<file path="src/rtl/ddr2_pkg.sv">
// Shared types for the DDR2 AXI controller front-end: queued request record and arbiter grant.
package ddr2_pkg;

    localparam int unsigned DDR2_ADDR_WIDTH = 28;
    localparam int unsigned DDR2_DATA_WIDTH = 32;
    localparam int unsigned DDR2_ID_WIDTH   = 4;
    localparam int unsigned DDR2_STRB_WIDTH = DDR2_DATA_WIDTH / 8;

    typedef struct packed {
        logic                       write;
        logic [DDR2_ID_WIDTH-1:0]   id;
        logic [DDR2_ADDR_WIDTH-1:0] addr;
        logic [DDR2_DATA_WIDTH-1:0] wdata;
        logic [DDR2_STRB_WIDTH-1:0] wstrb;
    } ddr2_req_t;

    typedef enum logic {
        GRANT_WRITE = 1'b0,
        GRANT_READ  = 1'b1
    } arb_grant_t;

endpackage

</file>
<file path="src/rtl/ddr2_req_fifo.sv">
// Synchronous request FIFO; head entry is read combinationally, occupancy exported as a count.
module ddr2_req_fifo
    import ddr2_pkg::*;
#(
    parameter type         entry_t = ddr2_req_t,
    parameter int unsigned DEPTH   = 4
) (
    input  logic                       clk_i,
    input  logic                       rst_i,
    input  logic                       push_i,
    input  entry_t                     data_i,
    input  logic                       pop_i,
    output entry_t                     data_o,
    output logic [$clog2(DEPTH+1)-1:0] count_o
);

    localparam int unsigned PtrW = $clog2(DEPTH);
    localparam int unsigned CntW = $clog2(DEPTH + 1);

    entry_t            mem_q [DEPTH];
    logic [PtrW-1:0]   wr_ptr_q, rd_ptr_q;
    logic [CntW-1:0]   count_q, count_d;
    logic              do_push, do_pop;

    // A push into a full FIFO is only legal when the head leaves in the same cycle.
    assign do_pop  = pop_i && (count_q != '0);
    assign do_push = push_i && ((count_q != CntW'(DEPTH)) || do_pop);

    always_comb begin
        count_d = count_q;
        if (do_push && !do_pop) begin
            count_d = count_q + CntW'(1);
        end else if (!do_push && do_pop) begin
            count_d = count_q - CntW'(1);
        end
    end

    always_ff @(posedge clk_i or posedge rst_i) begin
        if (rst_i) begin
            wr_ptr_q <= '0;
            rd_ptr_q <= '0;
            count_q  <= '0;
            for (int i = 0; i < DEPTH; i++) begin
                mem_q[i] <= '0;
            end
        end else begin
            count_q <= count_d;
            if (do_push) begin
                mem_q[wr_ptr_q] <= data_i;
                wr_ptr_q        <= wr_ptr_q + PtrW'(1);
            end
            if (do_pop) begin
                rd_ptr_q <= rd_ptr_q + PtrW'(1);
            end
        end
    end

    assign data_o  = mem_q[rd_ptr_q];
    assign count_o = count_q;

endmodule

</file>
<file path="src/rtl/ddr2_axi_req_queue.sv">
// AXI4-Lite AW/W/AR front-end: holds one beat per channel, pairs AW with W, round-robins
// writes against reads and queues the result for the controller FSM.
module ddr2_axi_req_queue
    import ddr2_pkg::*;
#(
    parameter int unsigned ADDR_WIDTH   = DDR2_ADDR_WIDTH,
    parameter int unsigned DATA_WIDTH   = DDR2_DATA_WIDTH,
    parameter int unsigned AXI_ID_WIDTH = DDR2_ID_WIDTH,
    parameter int unsigned DEPTH        = 4
) (
    input  logic                       ACLK,
    input  logic                       ARESET,
    input  logic [AXI_ID_WIDTH-1:0]    S_AXI_AWID,
    input  logic [ADDR_WIDTH-1:0]      S_AXI_AWADDR,
    input  logic                       S_AXI_AWVALID,
    output logic                       S_AXI_AWREADY,
    input  logic [DATA_WIDTH-1:0]      S_AXI_WDATA,
    input  logic [DATA_WIDTH/8-1:0]    S_AXI_WSTRB,
    input  logic                       S_AXI_WVALID,
    output logic                       S_AXI_WREADY,
    input  logic [AXI_ID_WIDTH-1:0]    S_AXI_ARID,
    input  logic [ADDR_WIDTH-1:0]      S_AXI_ARADDR,
    input  logic                       S_AXI_ARVALID,
    output logic                       S_AXI_ARREADY,
    output logic                       req_valid,
    input  logic                       req_ready,
    output logic                       req_write,
    output logic [AXI_ID_WIDTH-1:0]    req_id,
    output logic [ADDR_WIDTH-1:0]      req_addr,
    output logic [DATA_WIDTH-1:0]      req_wdata,
    output logic [DATA_WIDTH/8-1:0]    req_wstrb,
    output logic [$clog2(DEPTH+1)-1:0] req_count
);

    localparam int unsigned CntW  = $clog2(DEPTH + 1);
    localparam int unsigned StrbW = DATA_WIDTH / 8;

    logic                    aw_full_q, aw_full_d, w_full_q, w_full_d, ar_full_q, ar_full_d;
    logic [AXI_ID_WIDTH-1:0] aw_id_q, ar_id_q;
    logic [ADDR_WIDTH-1:0]   aw_addr_q, ar_addr_q;
    logic [DATA_WIDTH-1:0]   w_data_q;
    logic [StrbW-1:0]        w_strb_q;
    arb_grant_t              last_grant_q, last_grant_d, grant;

    logic      aw_hs, w_hs, ar_hs, wr_cand, rd_cand, has_space, push, pop;
    ddr2_req_t push_req, head;

    assign S_AXI_AWREADY = !aw_full_q;
    assign S_AXI_WREADY  = !w_full_q;
    assign S_AXI_ARREADY = !ar_full_q;

    assign aw_hs = S_AXI_AWVALID && !aw_full_q;
    assign w_hs  = S_AXI_WVALID && !w_full_q;
    assign ar_hs = S_AXI_ARVALID && !ar_full_q;
    assign pop   = req_valid && req_ready;

    always_comb begin
        wr_cand   = aw_full_q && w_full_q;
        rd_cand   = ar_full_q;
        has_space = (req_count != CntW'(DEPTH)) || pop;

        if (wr_cand && rd_cand) begin
            grant = (last_grant_q == GRANT_READ) ? GRANT_WRITE : GRANT_READ;
        end else if (rd_cand) begin
            grant = GRANT_READ;
        end else begin
            grant = GRANT_WRITE;
        end
        push = (wr_cand || rd_cand) && has_space;

        push_req       = '0;
        push_req.write = (grant == GRANT_WRITE);
        if (grant == GRANT_WRITE) begin
            push_req.id    = aw_id_q;
            push_req.addr  = aw_addr_q;
            push_req.wdata = w_data_q;
            push_req.wstrb = w_strb_q;
        end else begin
            push_req.id   = ar_id_q;
            push_req.addr = ar_addr_q;
        end

        last_grant_d = push ? grant : last_grant_q;

        // A slot cannot be refilled in its push cycle: its READY is still low.
        aw_full_d = aw_full_q;
        w_full_d  = w_full_q;
        ar_full_d = ar_full_q;
        if (push && (grant == GRANT_WRITE)) begin
            aw_full_d = 1'b0;
            w_full_d  = 1'b0;
        end
        if (push && (grant == GRANT_READ)) begin
            ar_full_d = 1'b0;
        end
        if (aw_hs) aw_full_d = 1'b1;
        if (w_hs)  w_full_d  = 1'b1;
        if (ar_hs) ar_full_d = 1'b1;
    end

    always_ff @(posedge ACLK or posedge ARESET) begin
        if (ARESET) begin
            aw_full_q    <= 1'b0;
            w_full_q     <= 1'b0;
            ar_full_q    <= 1'b0;
            aw_id_q      <= '0;
            aw_addr_q    <= '0;
            w_data_q     <= '0;
            w_strb_q     <= '0;
            ar_id_q      <= '0;
            ar_addr_q    <= '0;
            last_grant_q <= GRANT_READ;
        end else begin
            aw_full_q    <= aw_full_d;
            w_full_q     <= w_full_d;
            ar_full_q    <= ar_full_d;
            last_grant_q <= last_grant_d;
            if (aw_hs) begin
                aw_id_q   <= S_AXI_AWID;
                aw_addr_q <= S_AXI_AWADDR;
            end
            if (w_hs) begin
                w_data_q <= S_AXI_WDATA;
                w_strb_q <= S_AXI_WSTRB;
            end
            if (ar_hs) begin
                ar_id_q   <= S_AXI_ARID;
                ar_addr_q <= S_AXI_ARADDR;
            end
        end
    end

    ddr2_req_fifo #(
        .entry_t (ddr2_req_t),
        .DEPTH   (DEPTH)
    ) u_fifo (
        .clk_i   (ACLK),
        .rst_i   (ARESET),
        .push_i  (push),
        .data_i  (push_req),
        .pop_i   (pop),
        .data_o  (head),
        .count_o (req_count)
    );

    assign req_valid = (req_count != '0);
    assign req_write = head.write;
    assign req_id    = head.id;
    assign req_addr  = head.addr;
    assign req_wdata = head.wdata;
    assign req_wstrb = head.wstrb;

endmodule

</file>
<file path="config.mk">
export PLATFORM = ihp-sg13g2
export DESIGN_NAME = ddr2_axi_req_queue
export DESIGN_NICKNAME = d
export VERILOG_FILES = /design/src/rtl/ddr2_pkg.sv /design/src/rtl/ddr2_req_fifo.sv /design/src/rtl/ddr2_axi_req_queue.sv
export SDC_FILE = /design/constraint.sdc
export NUM_CORES = 1
export LEC_CHECK = 0
export ABC_AREA = 1
export BUFFER_PORTS_ARGS = -buffer_cell sg13g2_buf_2
export CAP_MARGIN = 10
export CORE_ASPECT_RATIO = 1.1
export CORE_MARGIN = 20
export CORE_UTILIZATION = 60
export CTS_CLUSTER_DIAMETER = 50
export DETAILED_ROUTE_END_ITERATION = 8
export PLACE_DENSITY = 0.92
export SYNTH_ARGS = -nofsm -noshare
export SYNTH_HDL_FRONTEND = slang
export SYNTH_HIERARCHICAL = 1
export SYNTH_SLANG_ARGS = --single-unit
</file>
<file path="constraint.sdc">
create_clock -name ACLK -period 10.5 [get_ports ACLK]
set_input_delay 0.525 -clock ACLK [delete_from_list [all_inputs] [get_ports ACLK]]
set_output_delay 0.525 -clock ACLK [all_outputs]
set_load 0.01 [all_outputs]
</file>
## Yosys cells after proc, flatten, opt, wreduce, memory -nomap -nowiden

Index checks and enable logic that the tools add are counted.

| operators by class | value |
|---|---|
| add/sub/neg operators | 4 |
| multipliers | 0 |
| divide/modulo/power cells | 0 |
| order comparisons | 3 |
| equal/unequal tests | 1 |
| shift-type cells | 0 |
| multiplexer cells | 18 |
| bitwise logic cells | 3 |
| reduce and logical (&&, ||, !) cells | 27 |

Operators with widths:

| cell | count |
|---|---|
| $bwmux W276 | 1 |
| $mux W69 | 3 |
| $bmux W69 S2 | 1 |
| $demux W69 S2 | 1 |
| $mux W36 | 1 |
| $mux W32 | 1 |
| $logic_and A1 B1 Y1 | 14 |
| $mux W1 | 8 |
| $reduce_bool A2 Y1 | 4 |
| $ge A3 B3 Y1 const B | 2 |
| $mux W3 | 2 |
| $not A2 Y3 | 2 |
| $logic_not A1 Y1 | 5 |
| $add A2 B1 Y2 const B | 2 |
| $add A3 B1 Y3 const B | 1 |
| $logic_or A1 B1 Y1 | 3 |
| $lt A3 B1 Y1 const B | 1 |
| $ne A3 B3 Y1 const B | 1 |
| $reduce_bool A3 Y1 | 1 |
| $sub A3 B1 Y3 const B | 1 |
| $not A1 Y1 | 1 |

| storage, ports and cells | value |
|---|---|
| register bits after elaboration | 387 |
| latch bits | 0 |
| memory bits (writable) | 0 |
| memory bits (read-only) | 0 |
| input port bits | 106 |
| output and inout port bits | 76 |
| word-level logic and storage cells | 89 |
| memories kept | 0 |

## Depth between registers and ports, before layout

| logic depth | value |
|---|---|
| depth in word-level cells | 9 |
| gate-level depth with buffers | 12 |
| gate-level depth less buffers | 10 |

## By module

Netlist, hierarchy kept.

By module, submodules not included:

| module | instances | cells each | area each (µm²) | sequential area each (µm²) |
|---|---|---|---|---|
| ddr2_req_fifo | 1 | 1399 | 24827.5 | 13863.8 |
| ddr2_axi_req_queue | 1 | 459 | 8451.5 | 5094.8 |

## Worst setup path after synthesis

Ideal clock, no wire load.

| timing path | value |
|---|---|
| kind | input-to-reg |
| start | input port req_ready |
| end | register u_fifo/mem_q[48] in the netlist's numbering |
| setup time | 120 ps |
| data arrival time | 1461 ps |
| required time | 10380 ps |
| slack | 8919 ps |
| stages on the path | 12 |
| buffers on the path | 2 |
| cells stage by stage | inv_1 nand2_1 nor2_1 nor2_1 inv_1 a21oi_2 inv_4 nor2_2 buf_16 buf_16 nor2_1 a21oi_2 |

| between the ends | value |
|---|---|
| cells in the longest elaborated chain, start to end | 4 |
| elaborated cells between the ends (all ways) | 6 |
| classes of those cells | 6 x reduce/logical |

RTL lines:

| what | RTL line | text |
|---|---|---|
| start, declared | ddr2_axi_req_queue.sv:26 | `input logic req_ready,` |
| $logic_and A1 B1 Y1 | ddr2_axi_req_queue.sv:55 | `assign pop = req_valid && req_ready;` |
| $logic_or A1 B1 Y1 | ddr2_axi_req_queue.sv:60 | `has_space = (req_count != CntW'(DEPTH)) \|\| pop;` |
| $logic_and A1 B1 Y1 | ddr2_axi_req_queue.sv:69 | `push = (wr_cand \|\| rd_cand) && has_space;` |
| net push | ddr2_axi_req_queue.sv:45 | `logic aw_hs, w_hs, ar_hs, wr_cand, rd_cand, has_space, push, pop;` |
| $logic_and A1 B1 Y1 | ddr2_req_fifo.sv:27 | `assign do_push = push_i && ((count_q != CntW'(DEPTH)) \|\| do_pop);` |
| end signal, assigned by index | ddr2_req_fifo.sv:49 | `mem_q[wr_ptr_q] <= data_i;` |
| end, declared | ddr2_req_fifo.sv:20 | `entry_t mem_q [DEPTH];` |

The timed path passes the listed nets, and every way through them passes these cells.
A chain may end at the register's enable or synchronous reset.

## Final worst setup path

| timing path | value |
|---|---|
| start | register u_fifo.rd_ptr_q[0] |
| end | output port req_addr[10] |

| between the ends | value |
|---|---|
| cells in the longest elaborated chain, start to end | 4 |

RTL lines:

| what | RTL line | text |
|---|---|---|
| start, declared | ddr2_req_fifo.sv:21 | `logic [PtrW-1:0] wr_ptr_q, rd_ptr_q;` |
| start signal, assigned | ddr2_req_fifo.sv:53 | `rd_ptr_q <= rd_ptr_q + PtrW'(1);` |
| $not A2 Y3 (not written as such) | ddr2_req_fifo.sv:58 | `assign data_o = mem_q[rd_ptr_q];` |
| $bmux W69 S2 | ddr2_req_fifo.sv:58 |  |
| $mux W69 (not written as such) (2 in series) | ddr2_req_fifo.sv:58 |  |
| end, declared | ddr2_axi_req_queue.sv:29 | `output logic [ADDR_WIDTH-1:0] req_addr,` |

No other way between the ends. The select of a mux whose other input is x is not followed.

==> results.yml <==
outcome:
  outcome: "completed"
worst_setup_path:
  worstSetupPathType: "register to primary output"
  end_kind: "primary output"
  cp_common_cell: "buf_1"
  cp.required_ns: 9.98
  path_max_fanout: 8
  crit_path_start: "u_fifo/rd_ptr_q[0]$_DFFE_PP0P_"
  cpPeakStageDelay_ns: 0.23
  cpMaxStageDelayCell: "dfrbpq_1"
  critPathLaunchType: "register"
  crit_arrival_ns: 2.23
  path_cells: "inv_1, buf_1, buf_1, buf_1, buf_1, buf_1, buf_1, nand2_1, a22oi_1, buf_2"
  worstReg2RegStart: "u_fifo/count_o[1]$_DFFE_PP0P_"
timing:
  period_minus_slack_ns: 2.75
  fin_tns_setup_ns: 0
  finalHoldViolCount: 0
  holdWs_ns: 0.290
  final_min_period_over_clock_period_pct: 26.2
  worstMarginPinSlew_ns: 0.309
  drv_slew: 0
  slew_headroom_pct: 87.7
  finalSetupViolations: 0
  fmax_mhz: 363
  drv_fanout: 0
  rsz0062_at_grt: "no"
  fin_skew_ns: 0.00901
pwr:
  intPower_mw: 4.52
  swShare_pct: 30.4
  power_density_nw_per_um2: 175
  p_clk_share_pct: 20.7
  p_sw_mw: 1.97
  power_frac_seq_pct: 48.7
  pwr-share-comb_pct: 30.6
  vdd_ir_drop_max_mv: 2.23
  leakagePower_nw: 1380
job:
  cap_violations: 0
synthesis:
  synth_nets: 1964
  synth_cell_types: 23
  synth_top_area_cell: "dfrbpq_1"
  syn_area_sq_um: 33300
  synth_seq_cells: 387
  synth_seq_area_share_pct: 57.0
  syn_area_per_cell_sq_um: 17.9
  synth_top_area_share_pct: 57.0
  netlist_instances: 1858
  ys_warn_count: 4
  synth_area_leaders: "dfrbpq_1, nand2_1, o21ai_1"
cells_and_area:
  diodes: 0
  most-common-layout-cells: "nand2_1, dfrbpq_1, buf_1"
  synthToLayoutAreaGrowth_pct: 11.8
  drive_gt1_share_pct: 16.8
  register_area_sq_um: 19000
  fin_nets: 2318
  final_common_cell: "nand2_1"
  multiInputGateArea_sq_um: 11000
  fillCellCount: 2237
grt:
  grt_max_degree: 9
  grt_pass1_wl_microns: 98200
  grtUsageTotal_pct: 10.7
  antenna_found_initial: 0
  grt_pass1_vias: 14200
  grt-ovfl-total: 0
floorplan:
  design.core.area_sq_um: 54200
  num_tap_cells: 0
  chipHeight_microns: 287
  die_w_microns: 265
  initial_core_util_pct: 61.4
  rows: 64
  dieArea_sq_um: 75900
  io_pins: 182
cts:
  path_clk_slew_ns: 0.03
  cts_setup_buffers: 0
  h-tree-depth: 3
  worstSkewPairLatency_ns: 0.33
  cts_resized: 0
  postCtsHoldBufs: 0
  clock-root-buffer: "buf_8"
  cts_sinks: 387
  cts_made_buffers: 63
  tritoncts: "done"
  cts_max_path_buffers: 3
routing:
  remaining_drc_errors: 0
  drt-metal2-wl_microns: 33500
  firstDrtPassIters: 5
  vias_per_cell: 6.55
  drt_wl_total_microns: 63200
  drtIter0Drc: 911
  dr.max_layer_used: "Metal5"
  vias: 14600
  wl_metal4_microns: 3120
  wl_metal3_microns: 26500
  antenna_left: 0
  wire_per_inst_microns: 28.4
place:
  hpwl_microns: 47200
  io_buffers: 181
  gp_congestion: 0.542
min_path:
  min_from: "u_fifo/mem_q[229]$_DFFE_PP0P_"
  hold_path.class: "register to register"
[power groups by stage]
stage | Sequential [mW] | Combinational (mW) | Clock, mW
2_1_floorplan | 3.12 | 1.56 | 0
5_1_grt | 3.20 | 2.20 | 1.40
3_3_place_gp | 3.14 | 1.85 | 0
3_5_place_dp | 3.17 | 1.94 | 0
6_report | 3.16 | 1.99 | 1.34
4_1_cts | 3.16 | 1.98 | 1.35
[synthesized netlist by cell type, drive strengths merged]
cell type and instances:
nor2 143, o21ai 242, xnor2 4, nor2b 19
a21oi 259, a22oi 69, buf 135, nand4 1
inv 139, xor2 1, mux2 51, nand2 399
dfrbpq 387, nand3 9
[state kept, by name, indices dropped and copies added (netlist names), 2 cells and up]
register	count
aw_id_q	4
u_fifo/mem_q	276
ar_id_q	4
u_fifo/wr_ptr_q	2
u_fifo/rd_ptr_q	2
w_strb_q	4
ar_addr_q	28
aw_addr_q	28
u_fifo/count_o	3
w_data_q	32
[area by class of cell]
| cell class | count | area share, % |
|---|---|---|
| flip-flops and latches | 387 | 51.0 |
| multi-input cells | 1197 | 29.6 |
| repair buffers | 424 | 9.16 |
| clock buffers | 71 | 8.01 |
| inverters | 139 | 2.07 |
| clock inverters | 8 | 0.151 |
[cell families (layout without fill, tap and decap cells)]
| group | Yosys count | in the layout | synth area share, % |
|---|---|---|---|
| AOI/OAI and AO/OA | 570 | 570 | 16.9 |
| xor gates and xnor gates | 5 | 5 | 0.218 |
| buffers and inverters | 274 | 642 | 9.91 |
| and+or+nand+nor | 571 | 571 | 13.2 |
| DFF | 387 | 387 | 57.0 |
| muxes | 51 | 51 | 2.78 |
[metal layers]
| layer | global-route usage [%] | up-vias |
|---|---|---|
| Metal5 | 0 | - |
| Metal3 | 15.9 | 557 |
| Metal2 | 28.0 | 6827 |
| Metal4 | 0.206 | 6 |
| Metal1 | - | 7180 |
[critical path, delay by kind of cell, from the launching register on]
family / cells / cell delay (ns)
buf+inv: 8 / 1.44
flops: 1 / 0.23
compound gates: 1 / 0.14
simple gates: 1 / 0.08
[worst paths after layout]
path / end / slack (ns) / depth (start not counted)
max: req_addr[10] / 7.75 / 10
min: u_fifo/mem_q[229]$_DFFE_PP0P_ / 0.29 / 2
max reg2reg: u_fifo/mem_q[104]$_DFFE_PP0P_ / 8.04 / 15
min reg2reg: u_fifo/mem_q[229]$_DFFE_PP0P_ / 0.29 / 2
max in group asynchronous: u_fifo/mem_q[81]$_DFFE_PP0P_ / 8.29 / 10
min in group asynchronous: u_fifo/mem_q[46]$_DFFE_PP0P_ / 0.56 / 2
[stage by stage]
stage               setup slack [ns]  total power [mW]  std cells  util [%]  area [sq um]
global placement                7.88              5.00       2147      63.0         34200
global route                    7.55              6.80       2226      68.6         37200
floorplan                       4.99              4.68       1858         -         33300
CTS                             7.76              6.49       2226      68.6         37200
finish                          7.75              6.49       2226      68.6         37200
detailed placement              7.77              5.11       2147      63.0         34200
No activity file was read; power rests on OpenSTA's default activity.
